### src/rtl/frame_unpacker.sv
// Receive side of the {data, REP x tag} packed-word format: checks tag copies, splits data/tag,
// buffers good words in a first-word-fall-through FIFO. Optional macro: FRAME_UNPACKER_ERRCNT_EN.
module frame_unpacker #(
  parameter int DATA_W = 8,
  parameter int TAG_W  = 4,
  parameter int REP    = 2,
  parameter int DEPTH  = 4
) (
  input  logic                          clk,
  input  logic                          rst,
  input  logic                          in_valid,
  output logic                          in_ready,
  input  logic [DATA_W+REP*TAG_W-1:0]   in_word,
  output logic                          out_valid,
  input  logic                          out_ready,
  output logic [DATA_W-1:0]             out_data,
  output logic [TAG_W-1:0]              out_tag,
  output logic [$clog2(DEPTH):0]        level,
  output logic                          err,
  output logic [7:0]                    err_cnt
);

  localparam int PTR_W  = $clog2(DEPTH);
  localparam int LVL_W  = PTR_W + 1;
  localparam int WORD_W = DATA_W + REP * TAG_W;
  localparam int ENT_W  = DATA_W + TAG_W;

  // Handshake: a transfer happens on a rising edge where valid && ready are both high.
  // in_ready and out_valid come only from registers, so neither side sees a
  // combinational path from the other side's handshake inputs.

  logic [ENT_W-1:0]  r_mem [DEPTH];
  logic [PTR_W-1:0]  r_wr_ptr;
  logic [PTR_W-1:0]  r_rd_ptr;
  logic [LVL_W-1:0]  r_level;
  logic              r_in_ready;
  logic              r_out_valid;
  logic [DATA_W-1:0] r_out_data;
  logic [TAG_W-1:0]  r_out_tag;
  logic              r_err;

  logic [DATA_W-1:0] w_data;
  logic [TAG_W-1:0]  w_tag0;
  logic [ENT_W-1:0]  w_entry;
  logic              w_good;
  logic              w_accept;
  logic              w_push;
  logic              w_pop;
  logic              w_reject;
  logic [LVL_W-1:0]  w_level_nxt;
  logic [PTR_W-1:0]  w_rd_ptr_inc;
  logic [ENT_W-1:0]  w_head_nxt;

  assign w_data   = in_word[WORD_W-1 -: DATA_W];
  assign w_tag0   = in_word[TAG_W-1:0];
  assign w_entry  = {w_data, w_tag0};
  assign w_accept = in_valid && r_in_ready;
  assign w_push   = w_accept && w_good;
  assign w_reject = w_accept && !w_good;
  assign w_pop    = r_out_valid && out_ready;
  assign w_rd_ptr_inc = r_rd_ptr + PTR_W'(1);

  always_comb begin
    w_good = 1'b1;
    for (int i = 1; i < REP; i++) begin
      if (in_word[i*TAG_W +: TAG_W] != w_tag0) w_good = 1'b0;
    end
  end

  always_comb begin
    w_level_nxt = r_level;
    case ({w_push, w_pop})
      2'b10:   w_level_nxt = r_level + LVL_W'(1);
      2'b01:   w_level_nxt = r_level - LVL_W'(1);
      default: w_level_nxt = r_level;
    endcase
  end

  // Next head entry; with one entry left and a simultaneous push, the new word
  // bypasses the memory so it becomes the head without an extra cycle.
  always_comb begin
    w_head_nxt = {r_out_data, r_out_tag};
    if (w_pop) begin
      if (r_level > LVL_W'(1))
        w_head_nxt = r_mem[w_rd_ptr_inc];
      else if (w_push)
        w_head_nxt = w_entry;
    end else if ((r_level == '0) && w_push) begin
      w_head_nxt = w_entry;
    end
  end

  always_ff @(posedge clk) begin
    if (w_push) r_mem[r_wr_ptr] <= w_entry;
  end

  always_ff @(posedge clk or posedge rst) begin
    if (rst) begin
      r_wr_ptr    <= '0;
      r_rd_ptr    <= '0;
      r_level     <= '0;
      r_in_ready  <= 1'b0;
      r_out_valid <= 1'b0;
      r_out_data  <= '0;
      r_out_tag   <= '0;
      r_err       <= 1'b0;
    end else begin
      if (w_push) r_wr_ptr <= r_wr_ptr + PTR_W'(1);
      if (w_pop)  r_rd_ptr <= w_rd_ptr_inc;
      r_level     <= w_level_nxt;
      r_in_ready  <= (w_level_nxt != LVL_W'(DEPTH));
      r_out_valid <= (w_level_nxt != '0);
      {r_out_data, r_out_tag} <= w_head_nxt;
      r_err       <= w_reject;
    end
  end

`ifdef FRAME_UNPACKER_ERRCNT_EN
  logic [7:0] r_err_cnt;

  always_ff @(posedge clk or posedge rst) begin
    if (rst)
      r_err_cnt <= 8'd0;
    else if (w_reject && (r_err_cnt != 8'hFF))
      r_err_cnt <= r_err_cnt + 8'd1;
  end

  assign err_cnt = r_err_cnt;
`else
  assign err_cnt = 8'd0;
`endif

  assign in_ready  = r_in_ready;
  assign out_valid = r_out_valid;
  assign out_data  = r_out_data;
  assign out_tag   = r_out_tag;
  assign level     = r_level;
  assign err       = r_err;

endmodule

### config.mk
export PLATFORM = ihp-sg13g2
export DESIGN_NAME = frame_unpacker
export DESIGN_NICKNAME = d
export VERILOG_FILES = /design/src/rtl/frame_unpacker.sv
export SDC_FILE = /design/constraint.sdc
export NUM_CORES = 1
export LEC_CHECK = 0
export BUFFER_PORTS_ARGS = -buffer_cell sg13g2_buf_1
export CORE_UTILIZATION = 30
export CTS_BUF_LIST = sg13g2_buf_8
export DETAILED_ROUTE_END_ITERATION = 10
export PLACE_DENSITY_LB_ADDON = 0.1
export SLEW_MARGIN = 20
export SYNTH_ARGS = -nofsm -noshare
export SYNTH_HDL_FRONTEND = slang
export SYNTH_SLANG_ARGS = --single-unit
### constraint.sdc
create_clock -name clk -period 3.4 [get_ports clk]
set_input_delay 0.17 -clock clk [delete_from_list [all_inputs] [get_ports clk]]
set_output_delay 0.17 -clock clk [all_outputs]
set_load 0.01 [all_outputs]
**Word level (Yosys, flattened, before mapping)**

Memory sizes are Yosys's and may differ from the RTL's.
Index checks and enable logic that the tools add are counted.

- Bits in read-only memories: 0
- Latch bits: 0
- Bits of input ports: 20
- Output and inout bits: 26
- Memories: 1
- Memory bits (writable): 48
- Word-level logic and storage cells: 36
- Bits in registers: 22

Memory list:

| name | words | bits a word | read ports | clocked after memory_dff | wr ports | RTL line | text |
|---|---|---|---|---|---|---|---|
| r_mem | 4 | 12 | 1 | 0 | 1 | 32 | `logic [ENT_W-1:0] r_mem [DEPTH];` |

- Div/mod/pow operators: 0
- Muxes and demuxes: 8
- Reduce and logical (&&, ||, !) cells: 9
- $add $sub $neg: 4
- Equal/unequal tests: 5
- Bitwise logic cells: 0
- Shifts and indexed selects: 0
- Magnitude comparators: 1
- $mul: 0

Operators with widths:

| cell | count |
|---|---|
| 12-bit two-way mux | 4 |
| 3-bit one-hot mux with 2 select lines | 1 |
| 1-bit logical AND | 5 |
| 2-bit by 1-bit adder with 2-bit output (second input constant) | 2 |
| 4-bit != test | 1 |
| 3-bit by 1-bit adder with 3-bit output (second input constant) | 1 |
| 3-bit by 1-bit > comparator with 1-bit output (second input constant) | 1 |
| 3-bit logical NOT | 1 |
| 1-bit two-way mux | 3 |
| 3-bit by 2-bit != test with 1-bit output (second input constant) | 1 |
| 3-bit != test (second input constant) | 1 |
| 3-bit nonzero test | 1 |
| 3-bit by 1-bit subtractor with 3-bit output (second input constant) | 1 |
| 2-bit by 1-bit equality test with 1-bit output (second input constant) | 1 |
| 2-bit equality test (second input constant) | 1 |
| 2-bit AND reduction | 1 |
| 2-bit nonzero test | 1 |

**Longest topological paths before layout**

Gate-level depths: netlist (run 1).

- Word-level depth: 6
- Depth in mapped cells: 7
- Gate-level depth less buffers: 5

**Least setup slack after synthesis (run 1)**

OpenSTA, ideal clock, no wires.

- Kind: reg2reg
- Start: reg r_rd_ptr[0]
- End: reg r_out_data[3], in the netlist out_data[3]
- Clock period less this slack: 1.284 ns
- Path slack: 2.116 ns
- Setup time: 0.122 ns
- Cell stages (with the launch flop): 6
- Arrival time: 1.162 ns
- Buffers on the path: 2
- Required time: 3.278 ns
- Cells stage by stage: dfrbpq_1 > buf_1 > buf_1 > mux4_1 > mux2_1 > mux2_1

- Longest elaborated chain between the ends: 4

RTL lines:

| element | RTL line | text |
|---|---|---|
| start: declaration | 34 | `logic [PTR_W-1:0] r_rd_ptr;` |
| start signal: assignment | 109 | `if (w_pop) r_rd_ptr <= w_rd_ptr_inc;` |
| 2-bit by 1-bit adder with 2-bit output | 61 | `assign w_rd_ptr_inc = r_rd_ptr + PTR_W'(1);` |
| memory 4 x 12 bit | - |  |
| 12-bit two-way mux | 84 | `if (r_level > LVL_W'(1))` |
| 12-bit two-way mux | 83 | `if (w_pop) begin` |
| end signal: assignment | 113 | `{r_out_data, r_out_tag} <= w_head_nxt;` |
| end: declaration | 38 | `logic [DATA_W-1:0] r_out_data;` |

No other way between the ends.
A chain may end at the register's enable or synchronous reset.

**Worst setup path after layout (run 1)**

- Start: in in_word[1]
- End: reg r_out_data[7], in the netlist out_data[7]

- Longest elaborated chain between the ends: 6
- Elaborated cells between the ends (all ways): 7
- Those cells by class: eq/ne (2); mux (1); reduce/logical (4)

RTL lines:

| element | RTL line | text |
|---|---|---|
| start: declaration | 13 | `input logic [DATA_W+REP*TAG_W-1:0] in_word,` |
| 4-bit != test * | 66 | `if (in_word[i*TAG_W +: TAG_W] != w_tag0) w_good = 1'b0;` |
| 1-bit two-way mux * | 66 |  |
| 1-bit logical AND * | 58 | `assign w_push = w_accept && w_good;` |
| 1-bit logical AND | 88 | `end else if ((r_level == '0) && w_push) begin` |
| 2-bit nonzero test (no source line) | - |  |
| 2-bit AND reduction (no source line) * | - |  |

Every way passes the cells marked *; elsewhere a longest branch is shown, timed or not.

==> metrics.txt, run 1 <==
total of max-cap violations=0; status=complete, but fails checks; Tap Count=0; Critical Path Stages=8; #FFs+latches synth=70; fin. max-slew vios=0; die span in x=between 150 and 200 um; crit start category=input port; H-tree levels=4; Slew @ Worst Pin=0.4276 ns; total grt overflow=0; net switching power=between 0.6 and 0.7 mW; arrival time of the worst setup path=1.96 ns; final hold viol count=0; CTS tree=done; die height=175.8 um; Switching Share=0.2122; final WL=approximately 11,000 um; # IOs=46; PortBufs=37; most frequent cells in the layout=mux2_1, dfrbpq_1, buf_1; setup repair bufs after CTS=0; routed length per instance=approximately 32 um; Post-Syn Instances=between 200 and 250; skew final=between 0.004 and 0.005 ns; Slew headroom=0.8295; first-pass GRT wire length=roughly 17,000 um; Total GRT Usage=0.05101; hold buffers post-CTS=0; Final HPWL DP=7825 um; Post-CTS Resized=0; initial antenna violation count=0; worst reg2reg path depth=6; n_diodes=0; Ys Warns=1; share of cells above drive strength 1=0.06471; Starting Density=0.3116; commonest non-fill, non-tap cell in the layout=mux2_1; Peak Freq=539.9 MHz; slowest CP cell=a22oi_1; top cell type's share of synthesized area=0.5769; Setup violations, final=0; Post-Synthesis Cell Area=just under 6000 um^2; area leader, netlist=dfrbpq_1; Internal=about 2.4 mW; sequential power share=0.568; Vias=about 2,000; RSZ-0062 raised after global routing=false; vias in the first global route=around 2,200; Seq/Total Area, Yosys=0.5769; Rows=36; FF-to-FF setup slack=roughly 1.7 ns; post-route clock period utilization=0.5448; max-fanout violation count=1; Worst Hold Class=input port to flip-flop; critical path startpoint=in_word[1]; CP Data Required Time=between 3 and 4 ns; area delta synth->final=17.55%; failing checks=max-fanout violations; Crit. End Element=flip-flop; Clk pin slew, worst setup/hold paths=around 0.030 ns; area of the core=about 19,000 um^2; Worst Path Max Fanout=7; synth top area cells=dfrbpq_1, mux2_1, mux4_1; Design Area, Final=around 7000 um^2; number of buffer and inverter stages on the critical path=3; Clock power frac=0.195; Final ANT Viol Nets=0; worst-case clock buffer depth=2; largest net degree at the start of global routing=17; Reg-to-Reg End=out_data[7]$_DFFE_PP0P_; Period minus WS final=roughly 1.9 ns; nets@finish=about 350; CP max stage delay=between 0.3 and 0.4 ns; Clock Latency Late Sink=0.23 ns; CTS sink cnt=70; Area after DPL=approximately 6500 um^2; Power Dens Cells=444.8 nW/um^2; die area=between 30,000 and 40,000 um^2; first drt pass iteration count=4; Reg-to-Reg Start=in_ready$_DFF_PP0_; fillers=~1,200; worst-path cell chain=buf_1 -> xor2_1 -> nor4_2 -> nand2b_1 -> buf_1 -> a22oi_1 -> buf_1 -> mux2_1; syn_area_per_cell=about 26 um^2; Setup crit end=out_data[7]$_DFFE_PP0P_; Routability Congestion=a little under 0.5; CP delay by family, top=buffers and inverters; CTS Buf Count=17; Top cell by count, worst path=buf_1; library cells used by synthesis=24; initial drt markers=85; LEAKAGE=789.6 nW; Via density=5.871; root buf cell=buf_8; combinational share of power=0.237; DRC viols=0; Peak VDD IR=3.058 mV; Fin Setup TNS=0 ns; Worst Path Class, Setup=input port to flip-flop
[registers in the layout, summed over array words and instances, names as in the netlist]
register and cells:
out_tag 4, err 1, r_rd_ptr 2, r_mem 48
level 3, in_ready 1, out_data 8, out_valid 1
r_wr_ptr 2
[worst min-delay path by stage]
stage | from | endpoint | slack (ns) | cells past startpoint
after floorplan | r_mem[2][8]$_DFFE_PP_ | r_mem[2][8]$_DFFE_PP_ | 0.30 | 1
after global placement | r_mem[0][7]$_DFFE_PP_ | r_mem[0][7]$_DFFE_PP_ | 0.31 | 1
after detailed placement | r_mem[3][5]$_DFFE_PP_ | r_mem[3][5]$_DFFE_PP_ | 0.31 | 1
after CTS | in_word[9] | r_mem[0][5]$_DFFE_PP_ | 0.18 | 2
after global routing | in_word[9] | r_mem[0][5]$_DFFE_PP_ | 0.19 | 2
final | in_word[9] | r_mem[0][5]$_DFFE_PP_ | 0.19 | 2
[layout make-up]
cell class	count	area, um^2	share of cell area
Clock buffer	17	401.0	0.05739
Clock inverter	10	54.43	0.007790
Inverter	5	27.22	0.003895
Multi-Input combinational cell	132	2306	0.3300
Sequential cell	70	3429	0.4908
Tie cell	56	406.4	0.05817
Timing Repair Buffer	50	362.9	0.05193
[power groups by stage]
stage	clock network, mW	logic (mW)	registers [mW]
floorplan	0	0.598	1.72
global placement	0	0.745	1.79
detailed placement	0	0.748	1.78
CTS	0.621	0.753	1.77
global route	0.660	0.808	1.80
finish	0.606	0.738	1.76
[cell families after synthesis]
family / after synthesis / share of synthesized area
other cells: 2 / 0.002442
flops: 70 / 0.5769
buf+inv: 25 / 0.03266
simple gates: 29 / 0.04762
mux: 84 / 0.2967
xor+xnor: 13 / 0.03175
compound gates: 6 / 0.01189
[synth_stat cells (all sizes together)]
master and number:
xnor2 9, inv 5, a221oi 2, and2 1
dfrbpq 70, nand3 1, nor2 6, nand2b 2
a22oi 3, nor2b 1, tiehi 1, xor2 4
nand2 7, a21oi 1, buf 20, nor4 4
tielo 1, mux4 12, mux2 72, nor3 7
[per-stage QoR]
| stage | std cells | worst slack (ns) | power (mW) | hold WS, ns | utilization |
|---|---|---|---|---|---|
| 2_1_floorplan | 283 | 2.116 | 2.318 | 0.2985 | - |
| 3_3_place_gp | 313 | 1.329 | 2.533 | 0.3111 | 0.3425 |
| 3_5_place_dp | 313 | 1.304 | 2.530 | 0.3105 | 0.3425 |
| 4_1_cts | 340 | 1.555 | 3.146 | 0.1778 | 0.3663 |
| 5_1_grt | 340 | 1.450 | 3.268 | 0.1883 | 0.3663 |
| 6_report | 340 | 1.548 | 3.108 | 0.1926 | 0.3663 |
[worst reg2reg max path: stages (launching register included)]
cell      delay [ns]
dfrbpq_1        0.18
nand2_1         0.16
nand2b_1        0.22
buf_1           0.18
a22oi_1         0.35
buf_1           0.29
mux2_1          0.20
[routing by layer]
metal	wire, um	global-route usage	up-vias
Metal1	-	-	1045
Metal2	5822	0.1308	923
Metal3	4966	0.07860	28
Metal4	124	0.0005864	0
Metal5	0	0	-
Power figures use the tool's default switching activity.
==> run 2: changes to the inputs <==
clock period = 1.7 ns   (was 3.4 ns; I/O delays follow)
==> run 2 against run 1 <==
Against the previous run:
- the run still ends with max-fanout violations unresolved
- core utilization grew 0.47 points
- final cell count grew 2.6%
- final area grew 1.3%
- routed wire length shrank 4.2%
- first-iteration DRC count shrank 42%
- critical path type unchanged
==> metrics.txt, run 2 (synthesized netlist as in run 1, its figures left out) <==
Tot Pwr=6.216 mW; commonest non-fill, non-tap cell in the layout=mux2_1; Final HPWL DP=7691 um; post-route clock period utilization=0.7691; die span in x=around 180 um; Slew headroom=0.8788; GRT Metal3 Usage=0.08084; skew final=between 0.004 and 0.005 ns; worst-case clock buffer depth=2; max-fanout violation count=1; Top cell by count, worst path=buf_1; first-pass GRT wire length=between 15,000 and 20,000 um; die area=between 30,000 and 40,000 um^2; root buf cell=buf_8; Via density=between 5 and 6; routed length per instance=29.95 um; PortBufs=37; n_diodes=0; vias in the first global route=~2,300; worst-path cell chain=buf_1 -> xor2_1 -> nor4_2 -> buf_1 -> nor2b_2 -> nand3_1 -> buf_4 -> mux2_1; CP Data Required Time=between 1.5 and 2 ns; Clock Latency Late Sink=approximately 0.23 ns; Worst Path Max Fanout=7; Slew @ Worst Pin=between 0.3 and 0.4 ns; largest net degree at the start of global routing=17; WHS=0.09868 ns; Worst Hold Class=input port to flip-flop; Metal4 Use GR=0; Tap Count=0; Largest register FFs=48; DRC viols=0; CTS sink cnt=70; fin. max-slew vios=0; Reg-to-Reg Start=in_ready$_DFF_PP0_; GR Util Metal2=0.1164; H-tree levels=4; CTS Buf Count=17; die height=between 150 and 200 um; Starting Density=0.3116; beginning of the worst hold path=in_valid; Crit. End Element=flip-flop; critical path startpoint=in_word[2]; Power Dens Cells=878.5 nW/um^2; slowest CP cell=nand3_1; initial drt markers=approximately 50; final hold viol count=0; initial antenna violation count=0; fillers=about 1,200; busiest grt layer=Metal2; first drt pass iteration count=4; Largest Register=r_mem; FF-to-FF setup slack=approximately 0.40 ns; CP max stage delay=roughly 0.28 ns; area of the core=19,070 um^2; Routability Congestion=0.4843; final WL=roughly 10,000 um; failing checks=max-fanout violations; Setup violations, final=0; crit start category=input port; Peak VDD IR=about 4 mV; area delta synth->final=19.05%; Area after DPL=between 6000 and 7000 um^2; RSZ-0062 raised after global routing=false; status=complete, but fails checks; Post-CTS Resized=0; Period minus WS final=1.308 ns; total grt overflow=0; Worst Path Class, Setup=input port to flip-flop; most frequent cells in the layout=mux2_1, dfrbpq_1, buf_1; Total GRT Usage=0.04839; Clk pin slew, worst setup/hold paths=roughly 0.03 ns; setup repair bufs after CTS=0; arrival time of the worst setup path=1.41 ns; Vias=1,935; CTS tree=done; # IOs=46; hold buffers post-CTS=0; nets@finish=~360; Final ANT Viol Nets=0; Peak Freq=approximately 760 MHz; total of max-cap violations=0; LEAKAGE=a little under 800 nW; Design Area, Final=around 7100 um^2; Rows=36; Fin Setup TNS=0 ns; share of cells above drive strength 1=0.08309
==> run 2: cell types whose count changed in the layout (fill, tap and decap cells not counted), sizes merged <==
cell / before / now
buf: 67 / 76
==> run 2: worst max-delay path, delay by kind of cell <==
kind,cells,cell delay (ns)
simple gates,3,0.58
buf+inv,3,0.48
xor+xnor,1,0.14
mux,1,0.14
==> run 2: per-layer routing <==
metal / share of wire / wire, um / vias to the layer above
Metal1: - / - / 1059
Metal2: 0.52 / 5468 / 868
Metal3: 0.47 / 4936 / 8
Metal4: 0.0045 / 47 / 0
Metal5: 0 / 0 / -
==> run 2: cell type report <==
cell class / instances / area (um^2) / area share
flip-flops and latches: 70 / 3429 / 0.4846
multi-input cells: 132 / 2306 / 0.3259
repair buffers: 59 / 451.8 / 0.06385
tie cells: 56 / 406.4 / 0.05744
clock buffers: 17 / 401.0 / 0.05667
clock inverters: 10 / 54.43 / 0.007692
inverters: 5 / 27.22 / 0.003846
==> run 2: stage by stage <==
| stage | worst slack, ns | instances | utilization |
|---|---|---|---|
| 4_1_cts | 0.3834 | 349 | 0.3710 |
| 3_5_place_dp | 0.1492 | 322 | 0.3471 |
| 5_1_grt | 0.2663 | 349 | 0.3710 |
| 3_3_place_gp | 0.1774 | 322 | 0.3471 |
| 2_1_floorplan | 0.4159 | 283 | - |
| 6_report | 0.3924 | 349 | 0.3710 |
==> run 2: path summary, 6_finish.rpt <==
check / endpoint / cells past startpoint
worst max-delay path: r_mem[0][8]$_DFFE_PP_ / 8
worst min-delay path: err$_DFF_PP0_ / 3
worst max register to register: out_data[1]$_DFFE_PP0P_ / 5
worst min register to register: out_tag[3]$_DFFE_PP0P_ / 1
max in group asynchronous: out_tag[3]$_DFFE_PP0P_ / 3
min in group asynchronous: r_wr_ptr[0]$_DFFE_PP0P_ / 2
==> run 2: power by group <==
| part | switching (mW) | internal, mW |
|---|---|---|
| combinational | 0.524 | 0.957 |
| sequential | 0.306 | 3.20 |
| clock | 0.479 | 0.744 |
| total | 1.31 | 4.91 |
==> run 3: changes to the inputs <==
ABC_AREA = 1   (was default)
clock period = 1.1 ns   (was 1.7 ns; I/O delays follow)
==> run 3 against run 2 <==
Against the previous run:
- the flow still finishes with violations (max-fanout violations)
- critical endpoint is now out_tag[3]$_DFFE_PP0P_
- worst hold slack worse by 0.026 ns
- first-iteration DRC count increased by 61%
- register-to-register slack lost 0.33 ns
- synthesized cell count grew 64%
==> metrics.txt, run 3 <==
Setup violations, final=0; Clock Latency Late Sink=0.23 ns; library cells used by synthesis=24; CTS Buf Count=17; Vias=2,826; Tot Pwr=just over 9 mW; Hold Path Stages=4; first drt pass iteration count=4; skew final=0.004274 ns; Post-Synthesis Cell Area=between 6000 and 7000 um^2; Via density=5.332; RSZ-0062 raised after global routing=true; top cells by count, synth=nand2_1, dfrbpq_1, o21ai_1, inv_1, a22oi_1; Fin Setup TNS=0 ns; Period minus WS final=around 1 ns; Largest Register=r_mem; Design Area, Final=about 7500 um^2; Reg-to-Reg End=out_tag[3]$_DFFE_PP0P_; nets@finish=~540; Clock power frac=0.204; status=complete, but fails checks; final WL=about 12,000 um; Total GRT Usage=0.05292; LEAKAGE=between 700 and 800 nW; fillers=between 1,000 and 1,500; Worst Path Max Fanout=7; first-pass GRT wire length=between 15,000 and 20,000 um; CTS sink cnt=70; CTS tree=done; combinational share of power=0.243; arrival time of the worst setup path=about 1.1 ns; initial drt markers=just under 80; worst-case clock buffer depth=2; Clk pin slew, worst setup/hold paths=~0.03 ns; Ys Warns=1; WHS=about 0.073 ns; top cell type's share of synthesized area=0.5658; initial antenna violation count=0; net switching power=between 2 and 2.5 mW; area delta synth->final=24.36%; routed length per instance=around 22 um; # IOs=46; PortBufs=37; root buf cell=buf_8; Routability Congestion=between 0.4 and 0.5; CP delay by family, top=compound AO/OA/AOI/OAI gates; most frequent cells in the layout=nand2_1, dfrbpq_1, buf_1; share of cells above drive strength 1=0.1264; H-tree levels=4; Switching Share=0.2524; Most used DFF post-synth=dfrbpq_1; Final HPWL DP=a little over 9000 um; Peak Freq=just under 1000 MHz; fin. max-slew vios=0; commonest non-fill, non-tap cell in the layout=nand2_1; Slew @ Worst Pin=0.2168 ns; area of the core=19,800 um^2; setup slack after layout=~0.074 ns; vias in the first global route=2,908; #FFs+latches synth=70; Slew headroom=0.9135; Internal=6.881 mW; total grt overflow=0; Reg-to-Reg Start=r_rd_ptr[0]$_DFFE_PP0P_; worst-path cell chain=inv_2 -> nor2_2 -> buf_1 -> a21oi_1 -> a22oi_1 -> nand2_1 -> o21ai_1; synth top area cells=dfrbpq_1, nand2_1, o21ai_1; max-fanout violation count=1; Final ANT Viol Nets=0; CP Data Required Time=1.19 ns; Starting Density=0.3061; Worst Hold Class=input port to flip-flop; Largest register FFs=48; Seq/Total Area, Yosys=0.5658; sequential power share=0.554; Area after DPL=approximately 6900 um^2; placed cell count=slightly below 500; fin util=0.3807; area leader, netlist=dfrbpq_1; total of max-cap violations=0; syn_area_per_cell=approximately 16 um^2; Rows=37; worst reg2reg path depth=7; Post-Syn Instances=around 380; die height=177.2 um; Peak VDD IR=roughly 13 mV; hold buffers post-CTS=0; Crit. End Element=flip-flop; crit start category=flip-flop; die area=around 31,000 um^2; Tap Count=0; n_diodes=0; die span in x=177.2 um; number of buffer and inverter stages on the critical path=2; DRC viols=0; failing checks=max-fanout violations; Power Dens Cells=around 1200 nW/um^2; beginning of the worst hold path=in_valid; largest net degree at the start of global routing=17; top-count cell post-synth=nand2_1; final hold viol count=0; FF-to-FF setup slack=0.07 ns; slowest CP cell=dfrbpq_1; Place WS=-0.03655 ns; non-filler cells, final=between 500 and 600; CP max stage delay=0.21 ns; post-route clock period utilization=0.9325; Worst Path Class, Setup=flip-flop to flip-flop; hold path endpoint=err$_DFF_PP0_
[run 3: cell types whose count changed in the layout (fill, tap and decap cells not counted), moves of 8 or more]
| cell | change |
|---|---|
| a22oi_1 | +19 |
| inv_1 | +28 |
| nor2b_1 | +8 |
| o21ai_1 | +60 |
| nand2_1 | +70 |
| buf_2 | +12 |
| nand2_2 | +9 |
| mux4_1 | -12 |
| mux2_1 | -72 |
| buf_1 | +18 |
| nand3_1 | +8 |
| a21oi_1 | +17 |
| nor2_1 | +11 |
[run 3: tightest hold or removal path, stage by stage]
cell and delay [ns]:
buf_1 0.06, nand2_2 0.04, buf_1 0.08, nor2_1 0.03
[run 3: repair_timing]
item / in CTS / in global routing
resized for setup: 1 / 22
pin swaps: 0 / 6
setup endpoints to repair: 1 / 58
setup buffers: 0 / 7
endpoints found under the hold margin: 0 / 0
[run 3: final cells by class]
type	count	area, um^2	area share
Timing Repair Buffer	97	843.7	0.1119
Clock inverter	10	54.43	0.007220
Clock buffer	17	401.0	0.05319
Tie cell	56	406.4	0.05391
Inverter	36	201.4	0.02671
Sequential cell	70	3429	0.4549
Multi-Input combinational cell	244	2203	0.2922
[run 3: worst max path at each step]
stage                             from                      end  slack [ns]  cells after the start
2_1_floorplan      out_valid$_DFF_PP0_  out_data[0]$_DFFE_PP0P_        0.07                      8
3_3_place_gp                in_word[1]      out_valid$_DFF_PP0_       -0.04                     12
3_5_place_dp                in_word[1]      out_valid$_DFF_PP0_       -0.04                     12
4_1_cts             in_ready$_DFF_PP0_      out_valid$_DFF_PP0_        0.01                     10
5_1_grt            out_valid$_DFF_PP0_  out_data[2]$_DFFE_PP0P_     -0.0005                      8
6_report       r_rd_ptr[0]$_DFFE_PP0P_   out_tag[3]$_DFFE_PP0P_        0.07                      7
[run 3: per-layer routing]
metal	vias up	GRT usage	wire [um]	part of all wire
Metal2	1272	0.1303	6513	0.56
Metal3	20	0.08593	5073	0.44
Metal5	-	0	0	0
Metal4	0	0	66	0.0057
Metal1	1534	-	-	-
[run 3: cells by family (layout without fill, tap and decap cells)]
kind of cell	count (synthesis)	count (layout)	share of synthesized area
AOI/OAI and AO/OA	102	102	0.1591
DFF	70	70	0.5658
xor gates and xnor gates	7	7	0.01676
other	2	56	0.002395
and+or+nand+nor	135	135	0.1778
buffers and inverters	60	160	0.07813
[run 3: power by group through the flow]
stage,clock network (mW),registers [mW],logic [mW]
finish,1.87,5.10,2.23
CTS,1.94,5.10,2.20
global placement,0,5.13,2.16
floorplan,0,5.12,1.36
global route,2.05,5.17,2.54
detailed placement,0,5.13,2.18
